===== src/rtl/phy_pkg.sv =====
// ============================================================================
// Module      : phy_pkg
// Description : Shared definitions for the two-lane serial PHY (rx and tx).
//               Holds the comma character, the number of consecutive commas
//               needed for lane alignment and the lane FSM state encoding.
// Revision    : 1.0 - initial release
// ============================================================================
`default_nettype none

package phy_pkg;

  // Alignment / idle character carried on every lane.
  localparam logic [7:0] COMMA       = 8'hBC;

  // Consecutive commas (including the one that locks the boundary) required
  // before a lane is declared active.
  localparam int         SYNC_COMMAS = 4;

  // Lane alignment state machine encoding.
  typedef enum logic [1:0] {
    SEARCH = 2'd0,
    SYNC   = 2'd1,
    ACTIVE = 2'd2
  } lane_state_e;

  function automatic logic is_comma_byte(input logic [7:0] b);
    return (b == COMMA);
  endfunction

endpackage

`default_nettype wire


===== src/rtl/phy_rx_if.sv =====
// ============================================================================
// Module      : phy_rx_if
// Description : Serial-lane / reassembled-word bundle of the PHY receiver.
//   in_rx_serial_0/1 : lane serial data, MSB first (master -> slave)
//   data_out[31:0]   : reassembled word, held between words (slave -> master)
//   validOut         : one-clk pulse on a new word (slave -> master)
//   active           : both lanes aligned (slave -> master)
//   err_count[7:0]   : saturating framing error count (slave -> master)
// Modports    : master = serial source / word consumer, slave = phy_rx.
// Revision    : 1.0 - initial release
// ============================================================================
`default_nettype none

interface phy_rx_if;

  logic        in_rx_serial_0;
  logic        in_rx_serial_1;
  logic [31:0] data_out;
  logic        validOut;
  logic        active;
  logic [7:0]  err_count;

  modport master (
    output in_rx_serial_0,
    output in_rx_serial_1,
    input  data_out,
    input  validOut,
    input  active,
    input  err_count
  );

  modport slave (
    input  in_rx_serial_0,
    input  in_rx_serial_1,
    output data_out,
    output validOut,
    output active,
    output err_count
  );

endinterface

`default_nettype wire


===== src/rtl/phy_rx_lane.sv =====
// ============================================================================
// Module      : phy_rx_lane
// Description : One receive lane. Shifts serial bits (MSB first) into an
//               8-bit window, locks the byte boundary on a comma and declares
//               the lane active after SYNC_COMMAS consecutive commas.
// Ports       :
//   clk, reset      : bit clock, asynchronous active-high reset
//   i_serial        : serial lane input
//   o_byte[7:0]     : last byte completed at a byte boundary
//   o_byte_strobe   : one-clk pulse when o_byte / o_is_comma are updated
//   o_is_comma      : o_byte equals the comma character
//   o_lane_active   : lane reached ACTIVE (held until reset)
// Revision    : 1.0 - initial release
// ============================================================================
`default_nettype none

module phy_rx_lane
  import phy_pkg::*;
(
  input  logic       clk,
  input  logic       reset,
  input  logic       i_serial,
  output logic [7:0] o_byte,
  output logic       o_byte_strobe,
  output logic       o_is_comma,
  output logic       o_lane_active
);

  lane_state_e r_state;
  lane_state_e w_state_next;

  logic [7:0]  r_window;
  logic [2:0]  r_bit_cnt;
  logic [2:0]  r_comma_cnt;
  logic [7:0]  r_byte;
  logic        r_strobe;
  logic        r_is_comma;

  logic [7:0]  w_window_next;
  logic        w_window_comma;
  logic        w_boundary;
  logic [2:0]  w_bit_cnt_next;
  logic [2:0]  w_comma_cnt_next;
  logic        w_strobe;

  // The window seen at this edge already includes the incoming bit, so a
  // byte is complete on the same edge that samples its last (LSB) bit.
  assign w_window_next  = {r_window[6:0], i_serial};
  assign w_window_comma = is_comma_byte(w_window_next);
  // Counter value 7 means this edge delivers the 8th bit since the boundary.
  assign w_boundary     = (r_bit_cnt == 3'd7);

  always_comb begin
    w_state_next     = r_state;
    w_bit_cnt_next   = r_bit_cnt + 3'd1;
    w_comma_cnt_next = r_comma_cnt;
    w_strobe         = 1'b0;

    case (r_state)
      SEARCH: begin
        if (w_window_comma) begin
          w_bit_cnt_next   = 3'd0;
          w_comma_cnt_next = 3'd1;
          w_state_next     = SYNC;
        end
      end

      SYNC: begin
        if (w_boundary) begin
          w_strobe = 1'b1;
          if (w_window_comma) begin
            w_comma_cnt_next = r_comma_cnt + 3'd1;
            if (r_comma_cnt == 3'(SYNC_COMMAS - 1)) begin
              w_state_next = ACTIVE;
            end
          end else begin
            w_comma_cnt_next = 3'd0;
            w_state_next     = SEARCH;
          end
        end
      end

      ACTIVE: begin
        // No loss-of-sync detection: the lane stays here until reset.
        if (w_boundary) begin
          w_strobe = 1'b1;
        end
      end

      default: begin
        w_state_next     = SEARCH;
        w_comma_cnt_next = 3'd0;
      end
    endcase
  end

  always_ff @(posedge clk or posedge reset) begin
    if (reset) begin
      r_state     <= SEARCH;
      r_window    <= 8'h00;
      r_bit_cnt   <= 3'd0;
      r_comma_cnt <= 3'd0;
      r_byte      <= 8'h00;
      r_strobe    <= 1'b0;
      r_is_comma  <= 1'b0;
    end else begin
      r_state     <= w_state_next;
      r_window    <= w_window_next;
      r_bit_cnt   <= w_bit_cnt_next;
      r_comma_cnt <= w_comma_cnt_next;
      r_strobe    <= w_strobe;
      if (w_strobe) begin
        r_byte     <= w_window_next;
        r_is_comma <= w_window_comma;
      end
    end
  end

  assign o_byte        = r_byte;
  assign o_byte_strobe = r_strobe;
  assign o_is_comma    = r_is_comma;
  assign o_lane_active = (r_state == ACTIVE);

endmodule

`default_nettype wire


===== src/rtl/phy_rx.sv =====
// ============================================================================
// Module      : phy_rx
// Description : Two-lane serial PHY receiver. Aligns each lane on commas,
//               then reassembles 32-bit words from two consecutive byte
//               pairs (lane0 carries bytes 3/1, lane1 carries bytes 2/0).
// Ports       :
//   clk     : serial bit clock
//   reset   : asynchronous active-high reset
//   rx      : phy_rx_if.slave (serial lanes in; data_out, validOut, active,
//             err_count out)
// Config      : PHY_RX_ERR_CNT_EN - when defined, err_count counts framing
//               errors (saturating at 255); otherwise it stays 0.
// Revision    : 1.0 - initial release
// ============================================================================
`default_nettype none

module phy_rx
  import phy_pkg::*;
(
  input  logic    clk,
  input  logic    reset,
  phy_rx_if.slave rx
);

`ifdef PHY_RX_ERR_CNT_EN
  localparam bit c_err_cnt_en = 1'b1;
`else
  localparam bit c_err_cnt_en = 1'b0;
`endif

  logic       w_serial      [2];
  logic [7:0] w_byte        [2];
  logic       w_strobe      [2];
  logic       w_is_comma    [2];
  logic       w_lane_active [2];

  logic        r_active;
  logic        r_phase;
  logic [15:0] r_upper;
  logic [31:0] r_data;
  logic        r_valid;
  logic [7:0]  r_err_cnt;

  logic w_pair;
  logic w_both_comma;
  logic w_one_comma;
  logic w_frame_err;

  assign w_serial[0] = rx.in_rx_serial_0;
  assign w_serial[1] = rx.in_rx_serial_1;

  for (genvar g = 0; g < 2; g++) begin : g_lane
    phy_rx_lane u_lane (
      .clk           (clk),
      .reset         (reset),
      .i_serial      (w_serial[g]),
      .o_byte        (w_byte[g]),
      .o_byte_strobe (w_strobe[g]),
      .o_is_comma    (w_is_comma[g]),
      .o_lane_active (w_lane_active[g])
    );
  end

  // Lanes are launched together, so their strobes coincide; requiring both
  // keeps a byte pair from being split across two boundaries.
  assign w_pair       = r_active & w_strobe[0] & w_strobe[1];
  assign w_both_comma = w_is_comma[0] & w_is_comma[1];
  assign w_one_comma  = w_is_comma[0] ^ w_is_comma[1];
  // Mixed comma/data pair, or idle arriving with only half a word stored.
  assign w_frame_err  = w_pair & (w_one_comma | (w_both_comma & r_phase));

  always_ff @(posedge clk or posedge reset) begin
    if (reset) begin
      r_active  <= 1'b0;
      r_phase   <= 1'b0;
      r_upper   <= 16'h0000;
      r_data    <= 32'h0000_0000;
      r_valid   <= 1'b0;
      r_err_cnt <= 8'h00;
    end else begin
      r_valid  <= 1'b0;
      // Registered AND: active rises one clk after the last lane locks,
      // which also keeps phase at 0 until the first pair seen while active.
      r_active <= w_lane_active[0] & w_lane_active[1];

      if (w_pair) begin
        if (!w_is_comma[0] && !w_is_comma[1]) begin
          if (!r_phase) begin
            r_upper <= {w_byte[0], w_byte[1]};
            r_phase <= 1'b1;
          end else begin
            r_data  <= {r_upper, w_byte[0], w_byte[1]};
            r_valid <= 1'b1;
            r_phase <= 1'b0;
          end
        end else begin
          // Idle or framing error: any partial word is dropped.
          r_upper <= 16'h0000;
          r_phase <= 1'b0;
        end
      end

      if (c_err_cnt_en && w_frame_err && (r_err_cnt != 8'hFF)) begin
        r_err_cnt <= r_err_cnt + 8'd1;
      end
    end
  end

  assign rx.data_out  = r_data;
  assign rx.validOut  = r_valid;
  assign rx.active    = r_active;
  assign rx.err_count = r_err_cnt;

endmodule

`default_nettype wire


===== src/flat_wrapper.sv =====
// flat-port wrapper written by rule: the top's interface ports become plain ports
module phy_rx_flat import phy_pkg::*;
  (clk, reset, rx_in_rx_serial_0, rx_in_rx_serial_1, rx_data_out, rx_validOut, rx_active, rx_err_count);
  phy_rx_if rx_i ();
  input  logic clk;
  input  logic reset;
  input wire logic [$bits(rx_i.in_rx_serial_0)-1:0] rx_in_rx_serial_0;
  input wire logic [$bits(rx_i.in_rx_serial_1)-1:0] rx_in_rx_serial_1;
  output wire logic [$bits(rx_i.data_out)-1:0] rx_data_out;
  output wire logic [$bits(rx_i.validOut)-1:0] rx_validOut;
  output wire logic [$bits(rx_i.active)-1:0] rx_active;
  output wire logic [$bits(rx_i.err_count)-1:0] rx_err_count;
  assign rx_i.in_rx_serial_0 = rx_in_rx_serial_0;
  assign rx_i.in_rx_serial_1 = rx_in_rx_serial_1;
  assign rx_data_out = rx_i.data_out;
  assign rx_validOut = rx_i.validOut;
  assign rx_active = rx_i.active;
  assign rx_err_count = rx_i.err_count;
  phy_rx u_core (.clk(clk), .reset(reset), .rx(rx_i));
endmodule

===== config.mk =====
export PLATFORM = ihp-sg13g2
export DESIGN_NAME = phy_rx_flat
export DESIGN_NICKNAME = d
export VERILOG_FILES = /design/src/rtl/phy_pkg.sv /design/src/rtl/phy_rx_if.sv /design/src/rtl/phy_rx_lane.sv /design/src/rtl/phy_rx.sv /design/src/flat_wrapper.sv
export SDC_FILE = /design/constraint.sdc
export NUM_CORES = 1
export LEC_CHECK = 0
export BUFFER_PORTS_ARGS = -buffer_cell sg13g2_buf_2
export CAP_MARGIN = 15
export CORE_ASPECT_RATIO = 1.1
export CORE_MARGIN = 22
export CORE_UTILIZATION = 60
export DETAILED_ROUTE_END_ITERATION = 16
export PLACE_DENSITY = 0.85
export SYNTH_ARGS = -nofsm -noshare
export SYNTH_HDL_FRONTEND = slang
export SYNTH_SLANG_ARGS = --single-unit

===== constraint.sdc =====
create_clock -name clk -period 4.3 [get_ports clk]
set_clock_uncertainty 0.05 [all_clocks]
set_input_delay 0.215 -clock clk [delete_from_list [all_inputs] [get_ports clk]]
set_output_delay 0.215 -clock clk [all_outputs]
set_load 0.1 [all_outputs]

==> flow_metrics.py, run 1 <==
metrics = {
    "run_status": {
        "status": "finished, violations left",
        "violations": "max-fanout violations",
    },
    "synth": {
        "yosys.area_share.simple": 0.0706,
        "ys_top_cells_by_area": "dfrbpq_1 69%, mux2_1 12%, a22oi_1 3.0%, inv_1 2.0%, nor2_1 1.5%",
        "yosysSeqAreaShare": 0.693,
        "synth_compound_area_frac": 0.0588,
        "syn-cell-area_um2": 7140,
        "synth_mux_area_frac": 0.128,
        "synth-seq-cells": 101,
        "netlist.area_leader.share": 0.693,
        "syn_inst": 295,
        "synthTopCellsByCount": "101 x dfrbpq_1, 48 x mux2_1, 26 x inv_1",
        "yosysTopAreaCell": "dfrbpq_1",
        "synth-xor-area-share": 0.00813,
        "synth_warnings": 1,
        "synth_comb_area_leader": "multiplexers",
        "synth_cell_types": 30,
        "synth_most_common_cell": "dfrbpq_1",
        "synth_flop_cell": "dfrbpq_1",
        "syn_area_per_cell_um2": 24.2,
    },
    "power_and_ir_drop": {
        "power_leakage_nw": 289,
        "pwr_density_cell_nw_per_um2": 312,
        "peakVddDrop_mv": 1.50,
    },
    "cts": {
        "cts_buffers": 17,
        "clk_latency_ns": 0.34,
        "clock-sinks": 101,
        "cts_buffer_depth": 2,
        "cts.clk_slew.worst_paths_ns": 0.04,
        "htreeDepth": 4,
        "cts_tree": "done",
        "root_buffer": "buf_4",
    },
    "floorplan": {
        "io_pins": 46,
        "nWellTaps": 0,
        "die_y_um": 158,
        "floorplan.initialDensity": 0.607,
        "core_um2": 11800,
        "die_area_um2": 23500,
        "die_w_um": 148,
        "rows": 30,
    },
    "final_layout": {
        "drive_gt1_frac": 0.159,
        "fin_cells": 378,
        "nNetsFinal": 373,
        "n_antenna_cell": 0,
        "area_growth_pct": 12.7,
        "final_cell_area_um2": 8050,
    },
    "global_routing": {
        "overflow": 0,
        "grt_pass1_vias": 2496,
        "antenna_found_initial": 0,
        "grt_pass1_wl_um": 16600,
        "grt_start_max_net_pins": 17,
        "grt.total_usage": 0.0625,
    },
    "placed_design": {
        "dpl_cell_area_um2": 7570,
        "place_congestion": 0.483,
        "dp_cells": 348,
        "numPortBuffers": 37,
        "dp_hpwl_um": 7660,
        "dp_slack_ns": 2.89,
    },
    "worst_setup_path": {
        "cp_data_required_time_ns": 4.47,
        "worstPathCellList": "nand3_1 -> a21oi_1 -> buf_1 -> mux2_2",
        "path_max_fanout": 8,
        "reg2reg_depth": 4,
        "crit_path_end_kind": "register",
        "critPathTopFamily": "compound AO/OA/AOI/OAI gates",
        "crit_slowest_cell": "a21oi_1",
        "critPathMaxStageDelay_ns": 0.32,
        "worstSetupStartpointType": "register",
        "rr_endpoint": "u_core.g_lane[0].u_lane.o_byte[6]",
        "crit_type": "reg2reg",
        "cp_num_buf_inv": 1,
        "reg2reg_from": "u_core.g_lane[0].u_lane.r_bit_cnt[0]",
        "regToRegSetupSlack_ns": 2.88,
        "cp.arrival_ns": 1.59,
        "worst-path-stages": 4,
    },
    "sta": {
        "slew_viol_final": 0,
        "worst_slew_margin_rel": 0.876,
        "tightest_slew_ns": 0.312,
        "drv_fanout": 1,
        "fmax_mhz": 704,
        "fin_tns_setup_ns": 0,
        "period_share": 0.331,
        "hold_viol_final": 0,
        "setup-violations-final": 0,
        "setup_ws_ns": 2.88,
        "rsz0062_at_grt": "no",
        "period_minus_slack_ns": 1.42,
    },
    "route": {
        "routed_wl_um": 10200,
        "ant_nets": 0,
        "drt_iter0_markers": 146,
        "drc": 0,
        "vias_per_cell": 6.20,
        "wire_per_inst_um": 26.9,
        "dr_total_vias": 2342,
        "firstDrtPassIters": 4,
    },
    "hold_path": {
        "hp-class": "in2async",
    },
    "job": {
        "max-cap-violations": 0,
    },
}
[cell usage in the layout (no fill, tap or decap), types with 8 or more instances in the layout]
cell | synthesis | layout
a22oi_1 | 20 | 20
nand2_1 | 11 | 11
buf_2 | 3 | 37
mux2_1 | 48 | 48
inv_1 | 26 | 37
buf_1 | 11 | 26
nor2_1 | 15 | 15
tielo | 1 | 8
buf_8 | 0 | 16
dfrbpq_1 | 101 | 101
[worst max-delay path by stage]
stage / from / to / slack [ns]
after global routing: u_core.g_lane[0].u_lane.r_bit_cnt[0] / u_core.g_lane[0].u_lane.o_byte[6] / 2.77
after CTS: u_core.g_lane[0].u_lane.r_bit_cnt[0] / u_core.g_lane[0].u_lane.o_is_comma / 2.87
after detailed placement: u_core.g_lane[0].u_lane.r_bit_cnt[0] / u_core.g_lane[0].u_lane.o_is_comma / 2.89
final: u_core.g_lane[0].u_lane.r_bit_cnt[0] / u_core.g_lane[0].u_lane.o_byte[6] / 2.88
after global placement: u_core.g_lane[0].u_lane.r_bit_cnt[0] / u_core.g_lane[0].u_lane.o_byte[6] / 2.97
after floorplan: reset / u_core.g_lane[0].u_lane.o_byte[0] / 2.09
[sequential cells by signal, indices dropped and copies added, names as in the netlist]
name                                flops
u_core.g_lane.u_lane.r_bit_cnt          6
u_core.g_lane.u_lane.o_byte            16
u_core.g_lane.u_lane.r_window          14
u_core.g_lane.u_lane.o_is_comma         2
u_core.r_upper                         16
u_core.g_lane.u_lane.o_byte_strobe      2
u_core.r_phase                          1
u_core.rx.validOut                      1
u_core.rx.data_out                     32
u_core.g_lane.u_lane.r_state            4
u_core.rx.active                        1
u_core.g_lane.u_lane.r_comma_cnt        6
[layout make-up]
| cell class | count | area, µm² |
|---|---|---|
| fillers | 503 | 3710 |
| flip-flops and latches | 101 | 4950 |
| inverters | 26 | 142 |
| repair buffers | 65 | 557 |
| clock buffers | 17 | 392 |
| clock inverters | 11 | 59.9 |
| multi-input cells | 150 | 1890 |
| tie cells | 8 | 58.1 |
[power by group]
group / total [mW] / switching, mW / internal, mW
combinational: 0.446 / 0.301 / 0.145
clock: 0.510 / 0.221 / 0.289
sequential: 1.56 / 0.0677 / 1.49
total: 2.51 / 0.590 / 1.92
[per-layer routing]
layer   GRT usage  wire, µm
Metal5          0         0
Metal4          0       139
Metal3     0.0917      4220
Metal2      0.167      5810
[kinds of logic after synthesis]
group / after synthesis
buffers and inverters: 43
multiplexers: 50
other: 1
flip-flops: 101
XOR/XNOR: 4
AO/OA/AOI/OAI: 40
AND/OR/NAND/NOR: 56
[per-stage QoR]
stage               power, mW  hold slack [ns]   util
finish                   2.51            0.106  0.685
global route             2.59            0.103  0.685
CTS                      2.52            0.105  0.685
detailed placement       2.02            0.157  0.644
global placement         2.00            0.157  0.644
floorplan                1.92            0.151      -
[repair_timing]
| action | 4_1_cts | 5_1_grt |
|---|---|---|
| setup buffers | 0 | 0 |
| resized for setup | 0 | 0 |
| endpoints found under the hold margin | 2 | 0 |
| hold buffers | 2 | 0 |
Note: power is estimated with default switching activity, not from simulation.
==> run 2, diff against run 1 <==
--- a/config.mk
+++ b/config.mk
@@ -9,9 +9,9 @@
 export CAP_MARGIN = 15
 export CORE_ASPECT_RATIO = 1.1
 export CORE_MARGIN = 22
-export CORE_UTILIZATION = 60
+export CORE_UTILIZATION = 57
 export DETAILED_ROUTE_END_ITERATION = 16
-export PLACE_DENSITY = 0.85
+export PLACE_DENSITY = 0.82
 export SYNTH_ARGS = -nofsm -noshare
 export SYNTH_HDL_FRONTEND = slang
 export SYNTH_SLANG_ARGS = --single-unit
==> constraint.sdc (replaced) <==
create_clock -name clk -period 1.4 [get_ports clk]
set_clock_uncertainty 0.05 [all_clocks]
set_input_delay 0.07 -clock clk [delete_from_list [all_inputs] [get_ports clk]]
set_output_delay 0.07 -clock clk [all_outputs]
set_load 0.1 [all_outputs]
==> flow_metrics.py, run 2 (synthesis gave the netlist of run 1 again) <==
metrics = {
    "cts": {
        "cts_buffers": 17,
        "cts_tree": "done",
        "ctsHoldBuffers": 2,
        "cts.clk_slew.worst_paths_ns": 0.04,
        "cts_setup_buffers": 0,
        "cts_buffer_depth": 2,
        "clock-sinks": 101,
        "clk_latency_ns": 0.33,
        "htreeDepth": 4,
        "post_cts_resized": 0,
        "root_buffer": "buf_4",
    },
    "sta": {
        "rsz0062_at_grt": "no",
        "drv_fanout": 1,
        "slew_viol_final": 0,
        "hold_viol_final": 0,
        "tightest_slew_ns": 0.286,
        "period_share": 0.883,
        "period_minus_slack_ns": 1.24,
        "setup-violations-final": 0,
        "worst_slew_margin_rel": 0.886,
        "fmax_mhz": 809,
        "fin_tns_setup_ns": 0,
    },
    "final_layout": {
        "layout_commonest_cell": "dfrbpq_1",
        "fin_cells": 381,
        "num-fill-cells": 524,
        "largest_reg_flops": 32,
        "final_cell_mix": "101 x dfrbpq_1, 48 x mux2_1, 39 x buf_2",
        "drive_gt1_frac": 0.165,
        "area_growth_pct": 13.1,
        "n_antenna_cell": 0,
        "nNetsFinal": 376,
    },
    "worst_setup_path": {
        "worstSetupStartpointType": "register",
        "worstPathCellList": "nand3_1 -> nor2b_1 -> nand2_2 -> buf_1 -> mux2_1",
        "crit_slowest_cell": "buf_1",
        "critPathMaxStageDelay_ns": 0.23,
        "crit_path_end_kind": "register",
        "cp_data_required_time_ns": 1.57,
        "cp.arrival_ns": 1.40,
        "crit_type": "reg2reg",
        "path_max_fanout": 8,
    },
    "global_routing": {
        "grt_start_max_net_pins": 17,
        "grt_pass1_wl_um": 16100,
        "grt.total_usage": 0.0597,
        "grt_pass1_vias": 2443,
        "overflow": 0,
        "antenna_found_initial": 0,
    },
    "power_and_ir_drop": {
        "p_sw_mw": 1.80,
        "report.power.total_mw": 7.71,
        "seqPwrFrac": 0.620,
        "clkPwrFrac": 0.203,
        "pwr_density_cell_nw_per_um2": 955,
        "switching_share": 0.234,
        "internal_power_mw": 5.91,
        "peakVddDrop_mv": 11.8,
        "power_leakage_nw": 308,
        "combPwrFrac": 0.177,
    },
    "floorplan": {
        "die_y_um": 161,
        "nWellTaps": 0,
        "floorplan.initialDensity": 0.591,
        "die_w_um": 151,
        "core_um2": 12100,
        "io_pins": 46,
        "rows": 30,
        "die_area_um2": 24300,
    },
    "route": {
        "drc": 0,
        "vias_per_cell": 5.97,
        "firstDrtPassIters": 4,
        "routed_wl_um": 9930,
        "wire_per_inst_um": 26.1,
        "dr_total_vias": 2275,
        "drt_iter0_markers": 127,
        "ant_nets": 0,
    },
    "placed_design": {
        "dp_hpwl_um": 7550,
        "place_congestion": 0.479,
        "dp_cells": 351,
        "numPortBuffers": 37,
    },
    "run_status": {
        "status": "finished, violations left",
        "violations": "max-fanout violations",
    },
    "hold_path": {
        "hp-class": "in2async",
    },
    "job": {
        "max-cap-violations": 0,
    },
}
==> run 2: final cells by class <==
class                      instances  area (µm²)  share of cell area
timing repair buffer              68         582              0.0721
inverter                          26         143              0.0177
clock buffer                      17         392              0.0485
sequential                       101        4950               0.613
clock inverter                    11        59.9             0.00741
multi-input combinational        150        1890               0.235
tie                                8        58.1             0.00719
==> run 2: critical path, delay by kind of cell (launching register included) <==
| family | cells | cell delay, ns |
|---|---|---|
| flops | 1 | 0.20 |
| simple gates | 3 | 0.46 |
| buf+inv | 1 | 0.23 |
| mux | 1 | 0.18 |
==> run 2: metrics by stage <==
stage	util	area (µm²)	setup WS (ns)	hold slack, ns
after floorplan	-	7190	0.0510	0.0522
after global placement	0.628	7590	0.229	0.126
after detailed placement	0.628	7590	0.165	0.126
after CTS	0.668	8080	0.137	0.0768
after global routing	0.668	8080	0.0659	0.0835
final	0.668	8080	0.164	0.0772
==> run 2: metal layers <==
layer,part of all wire,GRT usage,wire [µm],vias up
Metal1,-,-,-,1242
Metal2,0.56,0.156,5550,1016
Metal3,0.44,0.0899,4320,17
Metal4,0.0063,0,63,0
Metal5,0,0,0,-
==> run 2: path summary, 6_finish.rpt <==
path	from	end	slack (ns)	depth (start not counted)
setup / recovery	u_core.rx.active	u_core.rx.data_out[1]	0.16	5
hold / removal	reset	u_core.g_lane[1].u_lane.o_byte[5]	0.08	3
setup reg to reg	u_core.rx.active	u_core.rx.data_out[1]	0.16	5
hold reg to reg	u_core.g_lane[1].u_lane.r_window[3]	u_core.g_lane[1].u_lane.r_window[4]	0.17	0
max in group asynchronous	reset	u_core.rx.data_out[11]	0.89	4
min in group clk	rx_in_rx_serial_1	u_core.g_lane[1].u_lane.r_window[0]	0.16	2
==> run 2: power by group through the flow <==
stage / registers [mW] / logic (mW) / clock network (mW)
3_3_place_gp: 4.82 / 1.33 / 0
6_report: 4.78 / 1.36 / 1.56
2_1_floorplan: 5.33 / 0.572 / 0
3_5_place_dp: 4.83 / 1.37 / 0
4_1_cts: 4.79 / 1.38 / 1.59
5_1_grt: 4.83 / 1.45 / 1.69
==> run 3, diff against run 2 <==
--- a/config.mk
+++ b/config.mk
@@ -9,9 +9,10 @@
 export CAP_MARGIN = 15
 export CORE_ASPECT_RATIO = 1.1
 export CORE_MARGIN = 22
-export CORE_UTILIZATION = 57
+export CORE_UTILIZATION = 60
+export CTS_BUF_LIST = sg13g2_buf_8
 export DETAILED_ROUTE_END_ITERATION = 16
-export PLACE_DENSITY = 0.82
+export PLACE_DENSITY = 0.85
 export SYNTH_ARGS = -nofsm -noshare
 export SYNTH_HDL_FRONTEND = slang
 export SYNTH_SLANG_ARGS = --single-unit
==> constraint.sdc (replaced) <==
create_clock -name clk -period 1.5 [get_ports clk]
set_clock_uncertainty 0.05 [all_clocks]
set_input_delay 0.075 -clock clk [delete_from_list [all_inputs] [get_ports clk]]
set_output_delay 0.075 -clock clk [all_outputs]
set_load 0.1 [all_outputs]
==> flow_metrics.py, run 3 (synthesis gave the netlist of run 1 again) <==
metrics = {
    "run_status": {
        "status": "finished, violations left",
        "violations": "max-fanout violations",
    },
    "floorplan": {
        "core_um2": 11800,
        "nWellTaps": 0,
        "rows": 30,
        "die_area_um2": 23500,
        "floorplan.initialDensity": 0.607,
        "io_pins": 46,
        "die_w_um": 148,
        "die_y_um": 158,
    },
    "final_layout": {
        "n_antenna_cell": 0,
        "layout_commonest_cell": "dfrbpq_1",
        "area_growth_pct": 13.2,
        "fin_cells": 381,
        "largest_reg_flops": 32,
        "final_cell_mix": "101 x dfrbpq_1, 48 x mux2_1, 37 x buf_2",
        "nNetsFinal": 376,
        "final_cell_area_um2": 8080,
        "drive_gt1_frac": 0.160,
    },
    "sta": {
        "period_minus_slack_ns": 1.30,
        "period_share": 0.864,
        "tightest_slew_ns": 0.311,
        "timing.hold.ws_ns": 0.169,
        "rsz0062_at_grt": "no",
        "fin_tns_setup_ns": 0,
        "drv_fanout": 1,
        "hold_viol_final": 0,
        "worst_slew_margin_rel": 0.876,
        "setup-violations-final": 0,
        "slew_viol_final": 0,
        "fmax_mhz": 772,
    },
    "route": {
        "dr_total_vias": 2292,
        "drt_iter0_markers": 122,
        "vias_per_cell": 6.02,
        "drc": 0,
        "routed_wl_um": 9810,
        "ant_nets": 0,
        "firstDrtPassIters": 4,
        "wire_per_inst_um": 25.8,
    },
    "cts": {
        "cts.clk_slew.worst_paths_ns": 0.03,
        "clock-sinks": 101,
        "cts_tree": "done",
        "clk_latency_ns": 0.23,
        "ctsHoldBuffers": 2,
        "cts_buffer_depth": 2,
        "cts_buffers": 17,
        "htreeDepth": 4,
        "cts_setup_buffers": 0,
        "post_cts_resized": 0,
        "root_buffer": "buf_8",
    },
    "global_routing": {
        "grt_pass1_wl_um": 15600,
        "antenna_found_initial": 0,
        "grt_pass1_vias": 2467,
        "overflow": 0,
        "grt_start_max_net_pins": 17,
        "grt.total_usage": 0.0594,
    },
    "power_and_ir_drop": {
        "report.power.total_mw": 7.20,
        "peakVddDrop_mv": 7.37,
        "power_leakage_nw": 282,
        "pwr_density_cell_nw_per_um2": 891,
    },
    "hold_path": {
        "whs_path_depth": 0,
        "hold_start": "u_core.g_lane[0].u_lane.r_window[1]",
        "hp-class": "reg2reg",
        "hold_end": "u_core.g_lane[0].u_lane.r_window[2]",
    },
    "worst_setup_path": {
        "crit_type": "reg2reg",
        "worstSetupStartpointType": "register",
        "cp.arrival_ns": 1.36,
        "path_max_fanout": 8,
        "crit_path_start": "u_core.g_lane[1].u_lane.r_state[0]",
        "cp_data_required_time_ns": 1.56,
        "regToRegSetupSlack_ns": 0.20,
        "rr_endpoint": "u_core.g_lane[1].u_lane.o_byte[6]",
        "reg2reg_depth": 5,
        "crit_path_end_kind": "register",
        "reg2reg_from": "u_core.g_lane[1].u_lane.r_state[0]",
    },
    "placed_design": {
        "place_congestion": 0.482,
        "dpl_cell_area_um2": 7590,
        "dp_hpwl_um": 7370,
        "numPortBuffers": 37,
        "dp_cells": 351,
    },
    "job": {
        "max-cap-violations": 0,
    },
}
## run 3: cell type report
cell class | instances | area [µm²]
clock buffers | 17 | 401
clock inverters | 11 | 59.9
fillers | 516 | 3670
inverters | 26 | 143
multi-input cells | 150 | 1890
flip-flops and latches | 101 | 4950
tie cells | 8 | 58.1
repair buffers | 68 | 579
## run 3: how the worst max path moves through the flow
stage | cells after the start | slack (ns) | endpoint
after detailed placement | 5 | 0.21 | u_core.g_lane[1].u_lane.o_byte[6]
after CTS | 5 | 0.20 | u_core.g_lane[1].u_lane.o_byte[6]
after global routing | 5 | 0.12 | u_core.g_lane[1].u_lane.o_byte[4]
after floorplan | 6 | 0.15 | u_core.r_upper[0]
final | 5 | 0.20 | u_core.g_lane[1].u_lane.o_byte[6]
after global placement | 5 | 0.31 | u_core.g_lane[1].u_lane.o_byte[1]
## run 3: critical path: stages, from the launching register on
cell and delay [ns]:
dfrbpq_1 0.23, nor2b_1 0.23, inv_1 0.08, a21oi_1 0.14, buf_1 0.24, mux2_1 0.21
## run 3: per-layer routing
layer / GRT usage / up-vias / wire [µm]
Metal5: 0 / - / 0
Metal4: 0 / 0 / 154
Metal3: 0.0894 / 38 / 4160
Metal2: 0.155 / 1007 / 5500
Metal1: - / 1247 / -
## run 3: power by group
group	internal (mW)	total, mW	switching [mW]
clock	0.847	1.47	0.625
sequential	4.27	4.46	0.186
combinational	0.417	1.27	0.852
## run 3: through the flow
stage / utilization / worst slack, ns
2_1_floorplan: - / 0.151
3_3_place_gp: 0.646 / 0.313
3_5_place_dp: 0.646 / 0.213
4_1_cts: 0.688 / 0.198
5_1_grt: 0.688 / 0.119
6_report: 0.688 / 0.204
